[src/rtl/uart_pkg.sv]
// uart_pkg: definitions shared by the UART receive and transmit paths.
//   UART_NBITS   data bits per character
//   UART_IDLE    level of the idle line (also the STOP bit level)
//   uart_state_e frame state machine encoding
package uart_pkg;

  localparam int unsigned UART_NBITS = 8;
  localparam logic        UART_IDLE  = 1'b1;

  typedef enum logic [2:0] {
    IDLE,
    START,
    DATA,
    STOP,
    BREAK
  } uart_state_e;

endpackage

[src/rtl/sync2.sv]
// sync2: two-flop synchronizer for an asynchronous input, plus a falling-edge
// detect on the synchronized value.
//   clk     system clock
//   n_rst   asynchronous reset, active-low (all flops load RstVal)
//   i_d     asynchronous input
//   o_q     synchronized value
//   o_fall  high while the synchronized value is 0 and its previous value was 1
module sync2 #(
  parameter logic RstVal = 1'b1
) (
  input  logic clk,
  input  logic n_rst,
  input  logic i_d,
  output logic o_q,
  output logic o_fall
);

  logic r_meta;
  logic r_sync;
  logic r_prev;

  always_ff @(posedge clk or negedge n_rst) begin
    if (!n_rst) begin
      r_meta <= RstVal;
      r_sync <= RstVal;
      r_prev <= RstVal;
    end else begin
      r_meta <= i_d;
      r_sync <= r_meta;
      r_prev <= r_sync;
    end
  end

  assign o_q    = r_sync;
  assign o_fall = r_prev & ~r_sync;

endmodule

[src/rtl/uartin.sv]
// uartin: UART receiver. Recovers 8-bit characters (START 0, data MSB first,
// STOP 1, CDIV clocks per bit) from uart_rx and writes them to a FIFO.
//   CDIV      clocks per bit, must be >= 2
//   clk       system clock
//   n_rst     asynchronous reset, active-low
//   uart_rx   serial line, idles high, asynchronous to clk
//   data_out  last accepted character, held until the next one
//   n_wr      FIFO write strobe, active-low, one clock per accepted character
//   n_full    FIFO full, active-low, looked at only at the STOP sample
//   n_ferr    framing error pulse, active-low, one clock
//   n_ovr     overrun pulse (character dropped, FIFO full), active-low
//   busy      high from START detection until the frame completes
module uartin
  import uart_pkg::*;
#(
  parameter int unsigned CDIV = 2
) (
  input  logic                  clk,
  input  logic                  n_rst,
  input  logic                  uart_rx,
  output logic [UART_NBITS-1:0] data_out,
  output logic                  n_wr,
  input  logic                  n_full,
  output logic                  n_ferr,
  output logic                  n_ovr,
  output logic                  busy
);

  localparam int unsigned TW = $clog2(CDIV + 1);
  localparam logic [TW-1:0] TFull = TW'(CDIV);
  localparam logic [TW-1:0] THalf = TW'(CDIV / 2);
  localparam logic [TW-1:0] TOne  = TW'(1);
  localparam logic [2:0]    BitMsb = 3'(UART_NBITS - 1);

  logic w_rxs;
  logic w_fall;

  uart_state_e           r_state, w_state_d;
  logic [TW-1:0]         r_timer, w_timer_d;
  logic [2:0]            r_bidx, w_bidx_d;
  logic [UART_NBITS-1:0] r_shift, w_shift_d;
  logic [UART_NBITS-1:0] r_data, w_data_d;
  logic                  r_n_wr, w_n_wr_d;
  logic                  r_n_ferr, w_n_ferr_d;
  logic                  r_n_ovr, w_n_ovr_d;
  logic                  w_expire;

  // Reset to the idle level so a quiet line never looks like a START edge.
  sync2 #(
    .RstVal (UART_IDLE)
  ) u_sync2 (
    .clk    (clk),
    .n_rst  (n_rst),
    .i_d    (uart_rx),
    .o_q    (w_rxs),
    .o_fall (w_fall)
  );

  assign w_expire = (r_timer == TOne);

  always_comb begin
    w_state_d  = r_state;
    w_timer_d  = r_timer;
    w_bidx_d   = r_bidx;
    w_shift_d  = r_shift;
    w_data_d   = r_data;
    w_n_wr_d   = 1'b1;
    w_n_ferr_d = 1'b1;
    w_n_ovr_d  = 1'b1;

    case (r_state)
      IDLE: begin
        if (w_fall) begin
          w_state_d = START;
          w_timer_d = THalf;  // land the samples mid-bit
        end
      end
      START: begin
        if (w_expire) begin
          if (w_rxs == UART_IDLE) begin
            w_state_d = IDLE;  // glitch shorter than half a bit
          end else begin
            w_state_d = DATA;
            w_bidx_d  = BitMsb;
            w_timer_d = TFull;
          end
        end else begin
          w_timer_d = r_timer - TOne;
        end
      end
      DATA: begin
        if (w_expire) begin
          w_shift_d = {r_shift[UART_NBITS-2:0], w_rxs};
          w_timer_d = TFull;
          if (r_bidx == 3'd0) begin
            w_state_d = STOP;
          end else begin
            w_bidx_d = r_bidx - 3'd1;
          end
        end else begin
          w_timer_d = r_timer - TOne;
        end
      end
      STOP: begin
        if (w_expire) begin
          if (w_rxs == UART_IDLE) begin
            w_state_d = IDLE;
            if (n_full) begin
              w_data_d = r_shift;
              w_n_wr_d = 1'b0;
            end else begin
              w_n_ovr_d = 1'b0;
            end
          end else begin
            w_state_d  = BREAK;
            w_n_ferr_d = 1'b0;
          end
        end else begin
          w_timer_d = r_timer - TOne;
        end
      end
      BREAK: begin
        // A line held low must return high before another START can arm.
        if (w_rxs == UART_IDLE) begin
          w_state_d = IDLE;
        end
      end
      default: begin
        w_state_d = IDLE;
      end
    endcase
  end

  always_ff @(posedge clk or negedge n_rst) begin
    if (!n_rst) begin
      r_state  <= IDLE;
      r_timer  <= '0;
      r_bidx   <= '0;
      r_shift  <= '0;
      r_data   <= '0;
      r_n_wr   <= 1'b1;
      r_n_ferr <= 1'b1;
      r_n_ovr  <= 1'b1;
    end else begin
      r_state  <= w_state_d;
      r_timer  <= w_timer_d;
      r_bidx   <= w_bidx_d;
      r_shift  <= w_shift_d;
      r_data   <= w_data_d;
      r_n_wr   <= w_n_wr_d;
      r_n_ferr <= w_n_ferr_d;
      r_n_ovr  <= w_n_ovr_d;
    end
  end

  assign data_out = r_data;
  assign n_wr     = r_n_wr;
  assign n_ferr   = r_n_ferr;
  assign n_ovr    = r_n_ovr;
  assign busy     = (r_state != IDLE);

endmodule
[config.mk]
export PLATFORM = ihp-sg13g2
export DESIGN_NAME = uartin
export DESIGN_NICKNAME = d
export VERILOG_FILES = /design/src/rtl/uart_pkg.sv /design/src/rtl/sync2.sv /design/src/rtl/uartin.sv
export SDC_FILE = /design/constraint.sdc
export NUM_CORES = 1
export LEC_CHECK = 0
export ABC_AREA = 1
export BUFFER_PORTS_ARGS = -buffer_cell sg13g2_buf_1
export CORE_UTILIZATION = 57
export CTS_CLUSTER_SIZE = 7
export DETAILED_ROUTE_END_ITERATION = 12
export HOLD_SLACK_MARGIN = 0.05
export PLACE_DENSITY = 0.81
export SLEW_MARGIN = 20
export SYNTH_ARGS = -nofsm -noshare
export SYNTH_HDL_FRONTEND = slang
export SYNTH_SLANG_ARGS = --single-unit
export TNS_END_PERCENT = 1
[constraint.sdc]
create_clock -name clk -period 1.1 [get_ports clk]
set_input_delay 0.055 -clock clk [delete_from_list [all_inputs] [get_ports clk]]
set_output_delay 0.055 -clock clk [all_outputs]
set_load 0.03 [all_outputs]
[ihp-sg13g2_excerpts/config.mk]
# Excerpt of ihp-sg13g2/config.mk
# A value set with ?= is a default, which the design's own settings replace.
export DONT_USE_CELLS += \
sg13g2_lgcp_1 \
sg13g2_sighold \
sg13g2_slgcp_1 \
sg13g2_dfrbp_2
export IO_PLACER_V ?= Metal2
export IO_PLACER_H ?= Metal3
export CORE_MARGIN ?= 17.5
export PLACE_DENSITY ?= 0.65
export MIN_ROUTING_LAYER    ?= Metal2
export MAX_ROUTING_LAYER    ?= Metal5
[ihp-sg13g2_excerpts/tech.lef]
# Excerpt of ihp-sg13g2/lef/sg13g2_tech.lef
LAYER Metal1
  TYPE ROUTING ;
  DIRECTION HORIZONTAL ;
  PITCH 0.42 ;
  WIDTH 0.16 ;
END Metal1
LAYER Metal2
  TYPE ROUTING ;
  DIRECTION VERTICAL ;
  PITCH 0.48 ;
  WIDTH 0.20 ;
END Metal2
LAYER Metal3
  TYPE ROUTING ;
  DIRECTION HORIZONTAL ;
  PITCH 0.42 ;
  WIDTH 0.20 ;
END Metal3
LAYER Metal4
  TYPE ROUTING ;
  DIRECTION VERTICAL ;
  PITCH 0.48 ;
  WIDTH 0.20 ;
END Metal4
LAYER Metal5
  TYPE ROUTING ;
  DIRECTION HORIZONTAL ;
  PITCH 0.42 ;
  WIDTH 0.20 ;
END Metal5
# Excerpt of ihp-sg13g2/lef/sg13g2_stdcell.lef
SITE CoreSite
  CLASS CORE ;
  SIZE 0.48 BY 3.78 ;
END CoreSite
[ihp-sg13g2_excerpts/setRC.tcl]
# Excerpt of ihp-sg13g2/setRC.tcl
# Resistance in kohm and capacitance in pF, per um of wire. Final timing uses extracted values instead.
set_layer_rc -layer Metal2 -resistance 2.53519E-03 -capacitance 1.69121E-04
set_layer_rc -layer Metal3 -resistance 1.54329E-03 -capacitance 1.82832E-04
set_layer_rc -layer Metal4 -resistance 6.31424E-04 -capacitance 1.66454E-04
set_layer_rc -layer Metal5 -resistance 6.84051E-04 -capacitance 8.57431E-05
set_wire_rc -signal -resistance 2.07259E-03 -capacitance 1.73072E-04
set_wire_rc -clock -resistance 2.48603E-03 -capacitance 1.44812E-04
[ihp-sg13g2_excerpts/cells.lib]
/* Parts of the Liberty data used for synthesis and timing (excerpt, values as in the source). It
   holds, for a selection of cell families, the type with the most instances after synthesis of the
   first run. Some cells of the worst setup path after layout of the first run are included. Some of
   that path's arcs have their delay table, in full. The other tables are samples, cut to their
   first index points. Other cells, attributes and tables are omitted. */
/* ihp-sg13g2/lib/sg13g2_stdcell_typ_1p20V_25C.lib */
library (sg13g2_stdcell_typ_1p20V_25C) {
  delay_model : table_lookup;
  capacitive_load_unit (1,pf);
  leakage_power_unit : "1pW";
  time_unit : "1ns";
  voltage_unit : "1V";
  nom_temperature : 25;
  nom_voltage : 1.2;
  operating_conditions (sg13g2_stdcell_typ_1p20V_25C) {
    process : 1;
    temperature : 25;
    voltage : 1.2;
  }
  lu_table_template (TIMING_DELAY_7x7ds1) {
    variable_1 : input_net_transition;
    variable_2 : total_output_net_capacitance;
  }
  power_lut_template (passive_POWER_7x1ds1) {
    variable_1 : input_transition_time;
  }
  cell (sg13g2_dfrbpq_1) {
    area : 48.9888;
    cell_leakage_power : 510.516;
    pin (Q) {
      direction : "output";
      function : "IQ";
    }
    pin (CLK) {
      direction : "input";
      capacitance : 0.00276968;
      internal_power () {
        rise_power (passive_POWER_7x1ds1) {
          index_1 ("0.0186, 0.0966, 0.174");
          values ( \
            "0.0110468, 0.0106605, 0.0106869" \
          );
        }
      }
    }
    pin (D) {
      direction : "input";
      capacitance : 0.00141962;
    }
    pin (RESET_B) {
      direction : "input";
      capacitance : 0.00508666;
    }
    ff (IQ,IQN) {
      clear : "RESET_B'";
      clocked_on : "CLK";
      next_state : "D";
    }
  }
  cell (sg13g2_inv_1) {
    area : 5.4432;
    cell_leakage_power : 63.0032;
    pin (Y) {
      direction : "output";
      function : "!(A)";
      timing () {
        related_pin : "A";
        timing_sense : negative_unate;
        timing_type : combinational;
        cell_fall (TIMING_DELAY_7x7ds1) {
          index_1 ("0.0186, 0.0966, 0.174, 0.3294, 0.6408, 1.263, 2.5074");
          index_2 ("0.001, 0.0234, 0.039, 0.0648, 0.108, 0.18, 0.3");
          values ( \
            "0.0198838, 0.0721482, 0.106608, 0.163526, 0.258838, 0.417664, 0.68239", \
            "0.0396842, 0.11785, 0.155482, 0.21366, 0.309006, 0.467732, 0.732414", \
            "0.0504068, 0.151895, 0.196172, 0.259858, 0.357974, 0.517016, 0.781368", \
            "0.0639681, 0.20284, 0.259958, 0.33725, 0.447722, 0.613551, 0.87889", \
            "0.0825663, 0.278092, 0.355484, 0.457674, 0.59548, 0.788178, 1.07181", \
            "0.10692, 0.382434, 0.493138, 0.633677, 0.820791, 1.06594, 1.40599", \
            "0.138582, 0.518518, 0.678865, 0.883179, 1.1421, 1.4823, 1.92415" \
          );
        }
      }
    }
    pin (A) {
      direction : "input";
      capacitance : 0.00286745;
    }
  }
  cell (sg13g2_nand2_1) {
    area : 7.2576;
    cell_leakage_power : 81.2456;
    pin (Y) {
      direction : "output";
      function : "!(A*B)";
      timing () {
        related_pin : "A";
        timing_sense : negative_unate;
        timing_type : combinational;
        cell_fall (TIMING_DELAY_7x7ds1) {
          index_1 ("0.0186, 0.0966, 0.174, 0.3294, 0.6408, 1.263, 2.5074");
          index_2 ("0.001, 0.0234, 0.039, 0.0648, 0.108, 0.18, 0.3");
          values ( \
            "0.0301493, 0.124142, 0.187883, 0.29313, 0.469409, 0.762919, 1.25192", \
            "0.0529312, 0.165599, 0.230177, 0.335584, 0.511926, 0.805905, 1.2946", \
            "0.0657727, 0.201198, 0.27019, 0.377409, 0.55381, 0.84744, 1.33675", \
            "0.083334, 0.257155, 0.338092, 0.455491, 0.636576, 0.930417, 1.41947", \
            "0.108238, 0.339725, 0.442995, 0.58445, 0.789091, 1.09727, 1.58804", \
            "0.142924, 0.458353, 0.594399, 0.778627, 1.03151, 1.38982, 1.91688", \
            "0.191579, 0.617376, 0.80621, 1.05328, 1.38733, 1.84044, 2.47157" \
          );
        }
      }
    }
    pin (A) {
      direction : "input";
      capacitance : 0.00288593;
    }
    pin (B) {
      direction : "input";
      capacitance : 0.00297812;
    }
  }
  cell (sg13g2_nor2_1) {
    area : 7.2576;
    cell_leakage_power : 82.9235;
    pin (Y) {
      direction : "output";
      function : "!(A+B)";
    }
    pin (A) {
      direction : "input";
      capacitance : 0.00304068;
    }
    pin (B) {
      direction : "input";
      capacitance : 0.00291906;
    }
  }
  cell (sg13g2_nor3_1) {
    area : 9.072;
    pin (Y) {
      direction : "output";
      function : "!(A+B+C)";
      timing () {
        related_pin : "C";
        timing_sense : negative_unate;
        timing_type : combinational;
        cell_rise (TIMING_DELAY_7x7ds1) {
          index_1 ("0.0186, 0.0966, 0.174, 0.3294, 0.6408, 1.263, 2.5074");
          index_2 ("0.001, 0.0234, 0.039, 0.0648, 0.108, 0.18, 0.3");
          values ( \
            "0.05497, 0.255903, 0.392517, 0.618077, 0.995398, 1.62475, 2.67217", \
            "0.079928, 0.28532, 0.42247, 0.648649, 1.02742, 1.6559, 2.70405", \
            "0.0963977, 0.315647, 0.452484, 0.678887, 1.0568, 1.68655, 2.73439", \
            "0.11943, 0.375461, 0.516709, 0.74326, 1.12112, 1.75048, 2.79877", \
            "0.152682, 0.473243, 0.633798, 0.873176, 1.25466, 1.88333, 2.93113", \
            "0.200094, 0.611651, 0.809913, 1.09075, 1.50509, 2.14683, 3.19143", \
            "0.268871, 0.802406, 1.05985, 1.41127, 1.91209, 2.6306, 3.7215" \
          );
        }
      }
    }
    pin (A) {
      direction : "input";
      capacitance : 0.00301098;
    }
    pin (B) {
      direction : "input";
      capacitance : 0.00302226;
    }
    pin (C) {
      direction : "input";
      capacitance : 0.00289876;
    }
  }
  cell (sg13g2_o21ai_1) {
    area : 9.072;
    cell_leakage_power : 126.64;
    pin (Y) {
      direction : "output";
      function : "!((A1+A2)*B1)";
    }
    pin (A1) {
      direction : "input";
      capacitance : 0.00337155;
    }
    pin (A2) {
      direction : "input";
      capacitance : 0.0033406;
    }
    pin (B1) {
      direction : "input";
      capacitance : 0.00320963;
    }
  }
}
# Cells and area after synthesis of the first run, for the excerpt's cell types
# synth_cell_usage
cell	n	total_area_um2
nand2_1	38	275.8
dfrbpq_1	30	1469.7
inv_1	21	114.3
nor2_1	20	145.2
o21ai_1	11	99.8
nor3_1	3	27.2
other types (11)	34	361.1
total	157	2493.0

# Slew, load and delay along the final worst setup path of the first run
# With extracted wires. A load is pins plus wire; the timer also models wire resistance, so a delay can differ from the table's value at that load.
# layout_launch
path_type	register to register
launch_clk_at_ns	0.2353
# layout_path_arcs
cell	arc	edges	input_wire_delay_ns	in_slew_ns	load_pF	arc_delay_ns	t_out_ns
dfrbpq_1	CLK to Q	rise to rise	0.0000	0.0612	0.0365	0.2783	0.5136
inv_1	A to Y	rise to fall	0.0006	0.1531	0.0056	0.0668	0.5810
nor3_1	C to Y	fall to rise	0.0000	0.0456	0.0101	0.1460	0.7271
nand2_1	A to Y	rise to fall	0.0001	0.1628	0.0092	0.1120	0.8392
nand2_1	B to Y	fall to rise	0.0001	0.0851	0.0150	0.0975	0.9368
nand2_1	A to Y	rise to fall	0.0001	0.0816	0.0103	0.0936	1.0305
nand2_1	A to Y	fall to rise	0.0000	0.0769	0.0043	0.0502	1.0807
nand2_1	A to Y	rise to fall	0.0000	0.0384	0.0041	0.0496	1.1304
# layout_path_end
arrival_time_ns	1.1304
required_time_ns	1.2083
path_slack_ns	0.0778

==> impl_summary.log, run 1 <==
[metrics] outcome: finished, final reports clean
[metrics] clock tree from TritonCTS: built
[metrics] count of distinct cell types in the synthesized netlist: 17
[metrics] buffers inserted during post-CTS setup optimization: 0
[metrics] pins over their fanout limit: 0
[metrics] Avg Vias per Cell: 5.66
[metrics] Net count, final: 197
[metrics] Achievable Freq: 0.978 GHz
[metrics] total clock sinks: 30
[metrics] Die X-Extent: 101 um
[metrics] clock period minus worst slack: 1.02 ns
[metrics] synthesized flop and latch total: 30
[metrics] final routed wirelength across all metal layers: 3.65 mm
[metrics] final weighted congestion of routability-driven global placement: 0.464
[metrics] fraction of final layout cells sized beyond drive strength 1: 11.4%
[metrics] Core Region: 0.00423 mm^2
[metrics] maximum fanout count along the critical path: 7
[metrics] most frequent cells after synthesis: nand2_1 (38), dfrbpq_1 (30), inv_1 (21)
[metrics] count of standard-cell rows: 17
[metrics] Synth area leaders: dfrbpq_1 (59%), nand2_1 (11%), nor2_1 (5.8%)
[metrics] tapcells inserted: 0
[metrics] area of the mapped netlist: 0.00249 mm^2
[metrics] sequential-to-total area share from yosys stat: 59.0%
[metrics] Leak: 103 nW
[metrics] class of the most critical hold timing path: reg -> reg
[metrics] CTS Buf Count: 9
[metrics] transition time of the tightest slew-check pin: 0.222 ns
[metrics] Clock Pin Slew Worst Setup and Hold Paths: 0.06 ns
[metrics] Mean Syn Cell Area: 15.9 um^2
[metrics] remaining max-slew budget at the tightest pin: 91.2%
[metrics] maximum count of clock buffers along a single path: 2
[metrics] antenna violations before repair: 0
[metrics] global-route wire length before repair: 6.35 mm
[metrics] count of max-cap constraint violations: 0
[metrics] total setup violations reported at the end of the flow: 0
[metrics] area growth from synthesis to final layout: 11.5%
[metrics] IO Port Bufs: 15
[metrics] cell accounting for the most synthesized area: dfrbpq_1
[metrics] Remaining Overflow, GRT: 0
[metrics] number of fill cells: 213
[metrics] CP endpoint kind: flip-flop
[metrics] Syn Inst Count: 157
[metrics] final number of hold-violating endpoints: 0
[metrics] routed via count: 1,093
[metrics] kind of launch point of the worst setup path: flip-flop
[metrics] Total Die Area: 0.0102 mm^2
[metrics] power density over the cells: 1270 mW/mm^2
[metrics] number of DRC violations after detailed-routing iteration 0: 84
[metrics] number of warning messages in the yosys log: 1
[metrics] RSZ-0062 raised after global routing: no
[metrics] clock insertion delay at the later pin of the skew report: 0.24 ns
[metrics] Final period util: 92.9%
[metrics] Post-DRT Antenna Nets: 0
[metrics] number of optimization iterations in the first detailed-route pass: 4
[metrics] Final Instance Count excl. Fillers: 193
[metrics] pin count of the biggest net entering global routing: 9
[metrics] overall fraction of global-route tracks in use: 5.60%
[metrics] number of top-level pins: 16
[metrics] Worst EP required: 1.21 ns
[metrics] Final Max Tran Viols: 0
[metrics] ANT cells: 0
[metrics] count leader, synth: nand2_1
[metrics] syn_nets: 161
[metrics] type of the worst setup path: reg -> reg
[metrics] via count of the first global-routing pass: 1,160
[metrics] Worst Clk Skew: 0.0160 ns
[metrics] effective utilization at floorplan: 59.0%
[metrics] share of Yosys cell area claimed by the top area cell type: 59.0%
[metrics] DRC errors left: 0
[metrics] Die Span Y: 101 um
[metrics] Peak supply drop: 0.00686 V
[metrics] Worst Path Arrival: 1.13 ns
[metrics] Placed Instances: 179
[metrics] library cell used as clock root buffer: buf_2
[metrics] final sum of negative setup slack: 0 ns
[metrics] utilization of the core after routing: 65.8%
[metrics] Top FF cell, synth: dfrbpq_1
[metrics] average wire per cell in the routed design: 18.9 um
[metrics] H-tree levels: 3
[metrics] half-perimeter wire length after placement: 2.77 mm
-- cell usage in the layout, fill, tap and decap left out --
master | synthesis | layout
inv_1 | 21 | 23
a21oi_1 | 9 | 9
nor3_2 | 2 | 2
o21ai_1 | 11 | 11
nand2_1 | 38 | 38
dfrbpq_1 | 30 | 30
nand3b_1 | 2 | 2
dlygate4sd3_1 | 0 | 3
inv_4 | 3 | 3
nor3_1 | 3 | 3
nor2_1 | 20 | 20
nand2_2 | 5 | 5
nand3_1 | 8 | 8
nor2b_1 | 1 | 1
nand2b_1 | 1 | 1
buf_2 | 1 | 11
buf_1 | 0 | 22
nor2_2 | 1 | 1
-- kinds of logic after synthesis --
family / synth area share, %
flip-flops: 59.0
AND/OR/NAND/NOR: 26.6
buffers and inverters: 7.21
AO/OA/AOI/OAI: 7.28
-- layout make-up --
cell class / count / area, um^2 / area share, %
Clock inverter: 2 / 10.9 / 0.392
Multi-Input combinational cell: 101 / 844 / 30.4
Clock buffer: 9 / 81.6 / 2.94
Inverter: 24 / 147 / 5.29
Sequential cell: 30 / 1470 / 52.9
Timing Repair Buffer: 27 / 227 / 8.16
-- critical path, stage by stage, from the launching register on --
cell	delay [ns]
dfrbpq_1	0.28
inv_1	0.07
nor3_1	0.15
nand2_1	0.11
nand2_1	0.10
nand2_1	0.09
nand2_1	0.05
nand2_1	0.05
-- registers in the layout, indices dropped and copies added, names as in the netlist --
register	count
data_out	8
n_ferr	1
n_ovr	1
n_wr	1
r_bidx	3
r_shift	8
r_state	3
r_timer	2
u_sync2.o_q	1
u_sync2.r_meta	1
u_sync2.r_prev	1
-- metrics by stage --
step	instance area (um^2)	worst slack, ns	total power [mW]	hold slack, ns
3_5_place_dp	2630	0.104	3.15	0.165
2_1_floorplan	2490	0.174	2.86	0.106
3_3_place_gp	2630	0.144	3.10	0.166
6_report	2780	0.0778	3.53	0.197
4_1_cts	2760	0.0903	3.55	0.0549
5_1_grt	2780	0.00455	3.75	0.206
-- timing repair --
action	4_1_cts	5_1_grt
gates resized for setup	0	2
hold endpoints to repair	2	1
hold buffers	2	1
setup endpoints to repair	0	5
-- layer usage --
layer / vias up / GRT usage, % / routed length, um
Metal4: 0 / 0 / 160
Metal1: 584 / - / -
Metal5: - / 0 / 0
Metal2: 479 / 15.5 / 1990
Metal3: 30 / 7.98 / 1510
-- where the power goes --
group          internal, mW  switching (mW)  total (mW)
registers              1.96           0.163        2.12
logic                 0.335           0.668        1.00
clock network         0.165           0.237       0.403
total                  2.46            1.07        3.53
-- worst paths after layout --
check / slack [ns] / endpoint / start / cells past startpoint
max: 0.08 / r_bidx[2] / r_state[0] / 7
min: 0.20 / u_sync2.o_q / u_sync2.r_meta / 0
max reg2reg: 0.08 / r_bidx[2] / r_state[0] / 7
min reg2reg: 0.20 / u_sync2.o_q / u_sync2.r_meta / 0
max in group asynchronous: 0.37 / r_timer[1] / n_rst / 3
min in group asynchronous: 0.44 / data_out[1] / n_rst / 2
No activity file was read; power rests on OpenSTA's default activity.
==> inputs of run 2 (changes only) <==
--- a/config.mk
+++ b/config.mk
@@ -6,7 +6,7 @@
 export NUM_CORES = 1
 export LEC_CHECK = 0
 export ABC_AREA = 1
-export BUFFER_PORTS_ARGS = -buffer_cell sg13g2_buf_1
+export BUFFER_PORTS_ARGS = -buffer_cell sg13g2_buf_2
 export CORE_UTILIZATION = 57
 export CTS_CLUSTER_SIZE = 7
 export DETAILED_ROUTE_END_ITERATION = 12
==> impl_summary.log, run 2 (synthesis gave the netlist of run 1 again) <==
[metrics] outcome: finished, final reports clean
[metrics] hold path depth: 0 (unchanged)
[metrics] end of the worst register-to-register path: r_bidx[2]
[metrics] most common cell type on the critical path: nand2_1
[metrics] Buf/Inv on CP: 1 (unchanged)
[metrics] worst-case reg-to-reg path depth: 7 (unchanged)
[metrics] count of max-cap constraint violations: 0 (unchanged)
[metrics] category of cells accounting for the largest share of critical-path delay: simple AND/OR/NAND/NOR gates
[metrics] register-to-register setup slack: 0.11 ns (+0.04 ns)
[metrics] maximum fanout count along the critical path: 7 (unchanged)
[metrics] class of the most critical hold timing path: reg -> reg
[metrics] clock insertion delay at the later pin of the skew report: 0.23 ns (about the same)
[metrics] sequential cell area: 0.00148 mm^2 (+0.37%)
[metrics] half-perimeter wire length after placement: 2.81 mm (+1.5%)
[metrics] transition time of the tightest slew-check pin: 0.226 ns (+0.00388 ns)
[metrics] Total Die Area: 0.0102 mm^2 (unchanged)
[metrics] Core Region: 0.00423 mm^2 (unchanged)
[metrics] antenna violations before repair: 0 (unchanged)
[metrics] area taken by multi-input logic gates: 844 um^2 (unchanged)
[metrics] number of top-level pins: 16 (unchanged)
[metrics] number of optimization iterations in the first detailed-route pass: 4 (unchanged)
[metrics] effective utilization at floorplan: 59.0% (unchanged)
[metrics] IO Port Bufs: 15 (unchanged)
[metrics] Worst EP required: 1.22 ns (about the same)
[metrics] number of DRC violations after detailed-routing iteration 0: 59 (-30%)
[metrics] Leak: 104 nW (+1.0%)
[metrics] Metal3 demand-to-capacity share in global routing: 7.98% (unchanged)
[metrics] slowest cell on the critical path: dfrbpq_2
[metrics] RSZ-0062 raised after global routing: yes
[metrics] type of the worst setup path: reg -> reg
[metrics] clock period minus worst slack: 0.986 ns (-0.0362 ns)
[metrics] Achievable Freq: 1.01 GHz (+3.7%)
[metrics] remaining max-slew budget at the tightest pin: 91.0% (-0.15 points)
[metrics] total clock sinks: 30 (unchanged)
[metrics] routed via count: 1,099 (+0.55%)
[metrics] Die X-Extent: 101 um (unchanged)
[metrics] worst setup slack before clock tree synthesis: 0.0930 ns (-0.0110 ns)
[metrics] Final period util: 89.6% (-3.3 points)
[metrics] overall fraction of global-route tracks in use: 5.69% (+0.090 points)
[metrics] Remaining Overflow, GRT: 0 (unchanged)
[metrics] Die Span Y: 101 um (unchanged)
[metrics] count of standard-cell rows: 17 (unchanged)
[metrics] Peak supply drop: 0.0123 V (+79%)
[metrics] pins over their fanout limit: 0 (unchanged)
[metrics] Final Max Tran Viols: 0 (unchanged)
[metrics] global routing Metal4 resource utilization: 0% (unchanged)
[metrics] reg-to-reg startpoint: r_state[0]
[metrics] most common cell after layout, fill and taps aside: nand2_1
[metrics] average wire per cell in the routed design: 19.1 um (+0.63%)
[metrics] min setup slack post-route: 0.114 ns (+0.0362 ns)
[metrics] cells along the critical path: inv_1 -> nor3_1 -> nand2_1 -> nand2_1 -> nand2_1 -> nand2_1 -> nand2_1
[metrics] kind of launch point of the worst setup path: flip-flop
[metrics] clock tree from TritonCTS: built
[metrics] maximum count of clock buffers along a single path: 2 (unchanged)
[metrics] Avg Vias per Cell: 5.72 (+1.1%)
[metrics] via count of the first global-routing pass: 1,111 (-4.2%)
[metrics] fraction of final layout cells sized beyond drive strength 1: 20.3% (+8.9 points)
[metrics] total non-filler cell area in the finished layout: 0.00280 mm^2 (+0.85%)
[metrics] area growth from synthesis to final layout: 12.4%
[metrics] Worst Clk Skew: 0.00780 ns (-0.00816 ns)
[metrics] global-route Metal2 utilization: 15.9% (+0.43 points)
[metrics] Clock Pin Slew Worst Setup and Hold Paths: 0.05 ns (about the same)
[metrics] CTS Buf Count: 9 (unchanged)
[metrics] CP endpoint kind: flip-flop
[metrics] H-tree levels: 3 (unchanged)
[metrics] library cell used as clock root buffer: buf_2
[metrics] power density over the cells: 1280 mW/mm^2 (+0.72%)
[metrics] Post-DRT Antenna Nets: 0 (unchanged)
[metrics] number of fill cells: 209 (-1.9%)
[metrics] pin count of the biggest net entering global routing: 9 (unchanged)
[metrics] final weighted congestion of routability-driven global placement: 0.464 (about the same)
[metrics] total setup violations reported at the end of the flow: 0 (unchanged)
[metrics] global-route wire length before repair: 6.50 mm (+2.4%)
[metrics] Net count, final: 196 (-0.51%)
[metrics] final routed wirelength across all metal layers: 3.66 mm (+0.11%)
[metrics] ANT cells: 0 (unchanged)
[metrics] final number of hold-violating endpoints: 0 (unchanged)
[metrics] Max stage delay on crit path: 0.24 ns (-0.04 ns)
[metrics] source of the worst hold timing path: u_sync2.r_meta
[metrics] Worst Path Arrival: 1.10 ns (-0.03 ns)
[metrics] commonest cells after routing, fill and taps aside: nand2_1 (38), dfrbpq_1 (27), buf_2 (25)
[metrics] Worst Hold Endpoint: u_sync2.o_q
[metrics] tapcells inserted: 0 (unchanged)
[metrics] most used routing layer: Metal2
[metrics] DRC errors left: 0 (unchanged)
[metrics] standard cell area after detailed placement: 0.00265 mm^2 (+0.76%)
run 2: cell types whose count changed in the layout (fill, tap and decap cells not counted):
| cell | delta |
|---|---|
| buf_2 | +14 |
| dfrbpq_2 | +3 |
| buf_1 | -15 |
| dfrbpq_1 | -3 |
run 2: report_power, final:
part / internal (mW) / total [mW] / switching (mW)
registers: 1.97 / 2.13 / 0.165
clock network: 0.165 / 0.401 / 0.236
logic: 0.371 / 1.05 / 0.680
total: 2.50 / 3.59 / 1.08
run 2: cell type report:
| class | count | area share (%) |
|---|---|---|
| Sequential cell | 30 | 52.6 |
| Multi-Input combinational cell | 101 | 30.1 |
| Inverter | 24 | 5.24 |
| Clock buffer | 9 | 2.91 |
| Timing Repair Buffer | 26 | 8.74 |
| Clock inverter | 2 | 0.388 |
run 2: layer usage:
metal / routed length [um] / part of all wire (%) / vias up
Metal2: 2000 / 55 / 478
Metal5: 0 / 0 / -
Metal1: - / - / 582
Metal3: 1500 / 41 / 39
Metal4: 149 / 4.1 / 0
run 2: worst max-delay path by stage:
stage / from / cells past startpoint / slack, ns / endpoint
2_1_floorplan: r_state[1] / 7 / 0.17 / data_out[7]
3_3_place_gp: r_state[1] / 7 / 0.15 / data_out[3]
3_5_place_dp: r_state[0] / 7 / 0.09 / r_bidx[2]
4_1_cts: r_state[1] / 7 / 0.08 / data_out[2]
5_1_grt: r_state[0] / 7 / -0.002 / r_bidx[2]
6_report: r_state[0] / 7 / 0.11 / r_bidx[2]
run 2: what timing repair did:
item / 4_1_cts / 5_1_grt
setup endpoints to repair: 0 / 10
gates resized for setup: 0 / 4
endpoints found under the hold margin: 3 / 0
setup buffers: 0 / 0
hold buffers: 3 / 0
run 2: stage by stage:
| step | hold WS, ns | cells | TNS, ns | total power [mW] | util (%) |
|---|---|---|---|---|---|
| after floorplan | 0.106 | 157 | 0 | 2.86 | - |
| after global placement | 0.165 | 178 | 0 | 3.13 | 62.8 |
| after detailed placement | 0.169 | 178 | 0 | 3.19 | 62.8 |
| after CTS | 0.196 | 192 | 0 | 3.60 | 66.2 |
| after global routing | 0.210 | 192 | -0.00151 | 3.81 | 66.3 |
| final | 0.196 | 192 | 0 | 3.59 | 66.3 |
==> inputs of run 3 (changes only) <==
--- a/config.mk
+++ b/config.mk
@@ -12,6 +12,7 @@
 export DETAILED_ROUTE_END_ITERATION = 12
 export HOLD_SLACK_MARGIN = 0.05
 export PLACE_DENSITY = 0.81
+export REMOVE_ABC_BUFFERS = 1
 export SLEW_MARGIN = 20
 export SYNTH_ARGS = -nofsm -noshare
 export SYNTH_HDL_FRONTEND = slang
==> impl_summary.log, run 3 (synthesis gave the netlist of run 1 again) <==
[metrics] outcome: finished, final reports clean
[metrics] clock insertion delay at the later pin of the skew report: 0.22 ns (about the same)
[metrics] class of the most critical hold timing path: in -> async
[metrics] total clock sinks: 30 (unchanged)
[metrics] Core Region: 0.00423 mm^2 (unchanged)
[metrics] fraction of final layout cells sized beyond drive strength 1: 18.8% (-1.6 points)
[metrics] switching power as a share of total power: 30.0% (-0.18 points)
[metrics] cells along the critical path: inv_4 -> nor2_2 -> nand2_2 -> nor3_2 -> buf_1 -> nor2_1 -> a21oi_1
[metrics] Total Die Area: 0.0102 mm^2 (unchanged)
[metrics] pin count of the biggest net entering global routing: 9 (unchanged)
[metrics] launching element of the worst setup path: r_state[1]
[metrics] average wire per cell in the routed design: 19.3 um (+1.2%)
[metrics] final routed wirelength across all metal layers: 3.70 mm (+1.2%)
[metrics] number of top-level pins: 16 (unchanged)
[metrics] Final Max Tran Viols: 0 (unchanged)
[metrics] maximum count of clock buffers along a single path: 2 (unchanged)
[metrics] antenna violations before repair: 0 (unchanged)
[metrics] IO Port Bufs: 15 (unchanged)
[metrics] CTS Buf Count: 9 (unchanged)
[metrics] type of the worst setup path: reg -> reg
[metrics] global-route wire length before repair: 6.40 mm (-1.6%)
[metrics] Leak: 106 nW (+1.9%)
[metrics] total setup violations reported at the end of the flow: 0 (unchanged)
[metrics] Max stage delay on crit path: 0.25 ns (about the same)
[metrics] tapcells inserted: 0 (unchanged)
[metrics] remaining max-slew budget at the tightest pin: 91.1% (about the same)
[metrics] count of max-cap constraint violations: 0 (unchanged)
[metrics] clock tree from TritonCTS: built
[metrics] CP endpoint kind: flip-flop
[metrics] number of optimization iterations in the first detailed-route pass: 4 (unchanged)
[metrics] Final period util: 91.6% (+2.0 points)
[metrics] slowest cell on the critical path: dfrbpq_1
[metrics] sw power: 1.07 mW (-1.0%)
[metrics] via count of the first global-routing pass: 1,139 (+2.5%)
[metrics] area taken by multi-input logic gates: 844 um^2 (unchanged)
[metrics] routed via count: 1,088 (-1.0%)
[metrics] library cell used as clock root buffer: buf_2
[metrics] Internal Pwr Total: 2.50 mW (-0.18%)
[metrics] Post-DRT Antenna Nets: 0 (unchanged)
[metrics] number of fill cells: 199 (-4.8%)
[metrics] reg-to-reg startpoint: r_state[1]
[metrics] share of total power in the clock network: 10.9% (-0.3 points)
[metrics] power density over the cells: 1280 mW/mm^2 (-0.11%)
[metrics] final weighted congestion of routability-driven global placement: 0.464 (about the same)
[metrics] most common cell after layout, fill and taps aside: nand2_1
[metrics] Peak supply drop: 0.0103 V (-17%)
[metrics] Achievable Freq: 0.992 GHz (-2.2%)
[metrics] Flop pwr share: 59.6% (about the same)
[metrics] Worst Path Arrival: 1.11 ns (about the same)
[metrics] Die X-Extent: 101 um (unchanged)
[metrics] overall fraction of global-route tracks in use: 5.64% (-0.050 points)
[metrics] clock period minus worst slack: 1.01 ns (+0.0221 ns)
[metrics] area growth from synthesis to final layout: 12.1%
[metrics] ANT cells: 0 (unchanged)
[metrics] worst setup slack before clock tree synthesis: 0.0999 ns (+0.00686 ns)
[metrics] half-perimeter wire length after placement: 2.89 mm (+2.8%)
[metrics] transition time of the tightest slew-check pin: 0.224 ns (-0.00162 ns)
[metrics] pins over their fanout limit: 0 (unchanged)
[metrics] fraction of power consumed by combinational cells: 29.5% (+0.2 points)
[metrics] min setup slack post-route: 0.0919 ns (-0.0221 ns)
[metrics] kind of launch point of the worst setup path: flip-flop
[metrics] number of DRC violations after detailed-routing iteration 0: 88 (+49%)
[metrics] RSZ-0062 raised after global routing: no
[metrics] commonest cells after routing, fill and taps aside: nand2_1 (38), dfrbpq_1 (30), buf_2 (24)
[metrics] Die Span Y: 101 um (unchanged)
[metrics] Avg Vias per Cell: 5.67 (-1.0%)
[metrics] buffers inserted during post-CTS setup optimization: 0 (unchanged)
[metrics] Remaining Overflow, GRT: 0 (unchanged)
[metrics] maximum fanout count along the critical path: 7 (unchanged)
[metrics] Net count, final: 196 (unchanged)
[metrics] Clock Pin Slew Worst Setup and Hold Paths: 0.05 ns (about the same)
[metrics] effective utilization at floorplan: 59.0% (unchanged)
[metrics] H-tree levels: 3 (unchanged)
[metrics] sequential cell area: 0.00147 mm^2 (-0.37%)
[metrics] final number of hold-violating endpoints: 0 (unchanged)
[metrics] Final Power: 3.57 mW (-0.43%)
[metrics] Worst EP required: 1.20 ns (-0.02 ns)
[metrics] DRC errors left: 0 (unchanged)
[metrics] Worst Clk Skew: 0.00505 ns (-0.00275 ns)
[metrics] final sum of negative setup slack: 0 ns (unchanged)
[metrics] count of standard-cell rows: 17 (unchanged)
## run 3: routing by layer
metal	share of wire, %	routed length, um	track usage [%]
Metal5	0.054	2	0
Metal4	1.9	72	0
Metal3	43	1590	8.78
Metal2	55	2040	14.6
## run 3: worst max-delay path, delay by kind of cell (launching register included)
kind,cells,cell delay (ns)
buffers and inverters,2,0.23
DFF,1,0.25
and+or+nand+nor,4,0.34
AOI/OAI and AO/OA,1,0.06
## run 3: path summary, 6_finish.rpt
check	cells after the start	slack [ns]	end
worst max register to register	7	0.09	data_out[1]
worst min register to register	0	0.20	u_sync2.o_q
worst min-delay path	1	0.08	r_shift[1]
worst max-delay path	7	0.09	data_out[1]
min in group clk	0	0.20	u_sync2.o_q
max in group asynchronous	2	0.73	data_out[7]
## run 3: final cells by class
cell class	count	share of cell area, %
Inverter	24	5.26
Multi-Input combinational cell	101	30.2
Timing Repair Buffer	26	8.64
Clock inverter	2	0.390
Clock buffer	9	2.92
Sequential cell	30	52.6
## run 3: what timing repair did
action                                 4_1_cts  5_1_grt
setup endpoints to repair                    0        1
endpoints found under the hold margin        2        0
resized for setup                            0        0
hold buffers                                 2        0
## run 3: power by group through the flow
| stage | clock, mW | combinational [mW] | sequential, mW |
|---|---|---|---|
| global route | 0.456 | 1.19 | 2.16 |
| global placement | 0 | 1.01 | 2.13 |
| finish | 0.391 | 1.05 | 2.13 |
| floorplan | 0 | 0.608 | 2.25 |
| detailed placement | 0 | 1.06 | 2.14 |
| CTS | 0.406 | 1.07 | 2.13 |
## run 3: stage by stage
stage / cell area [um^2] / util [%] / hold WS [ns] / cells
after global routing: 2790 / 66.1 / 0.0514 / 192
after floorplan: 2460 / - / 0.106 / 155
after global placement: 2670 / 63.2 / 0.164 / 179
after detailed placement: 2670 / 63.2 / 0.173 / 179
final: 2790 / 66.1 / 0.0762 / 192
after CTS: 2790 / 66.1 / 0.0655 / 192
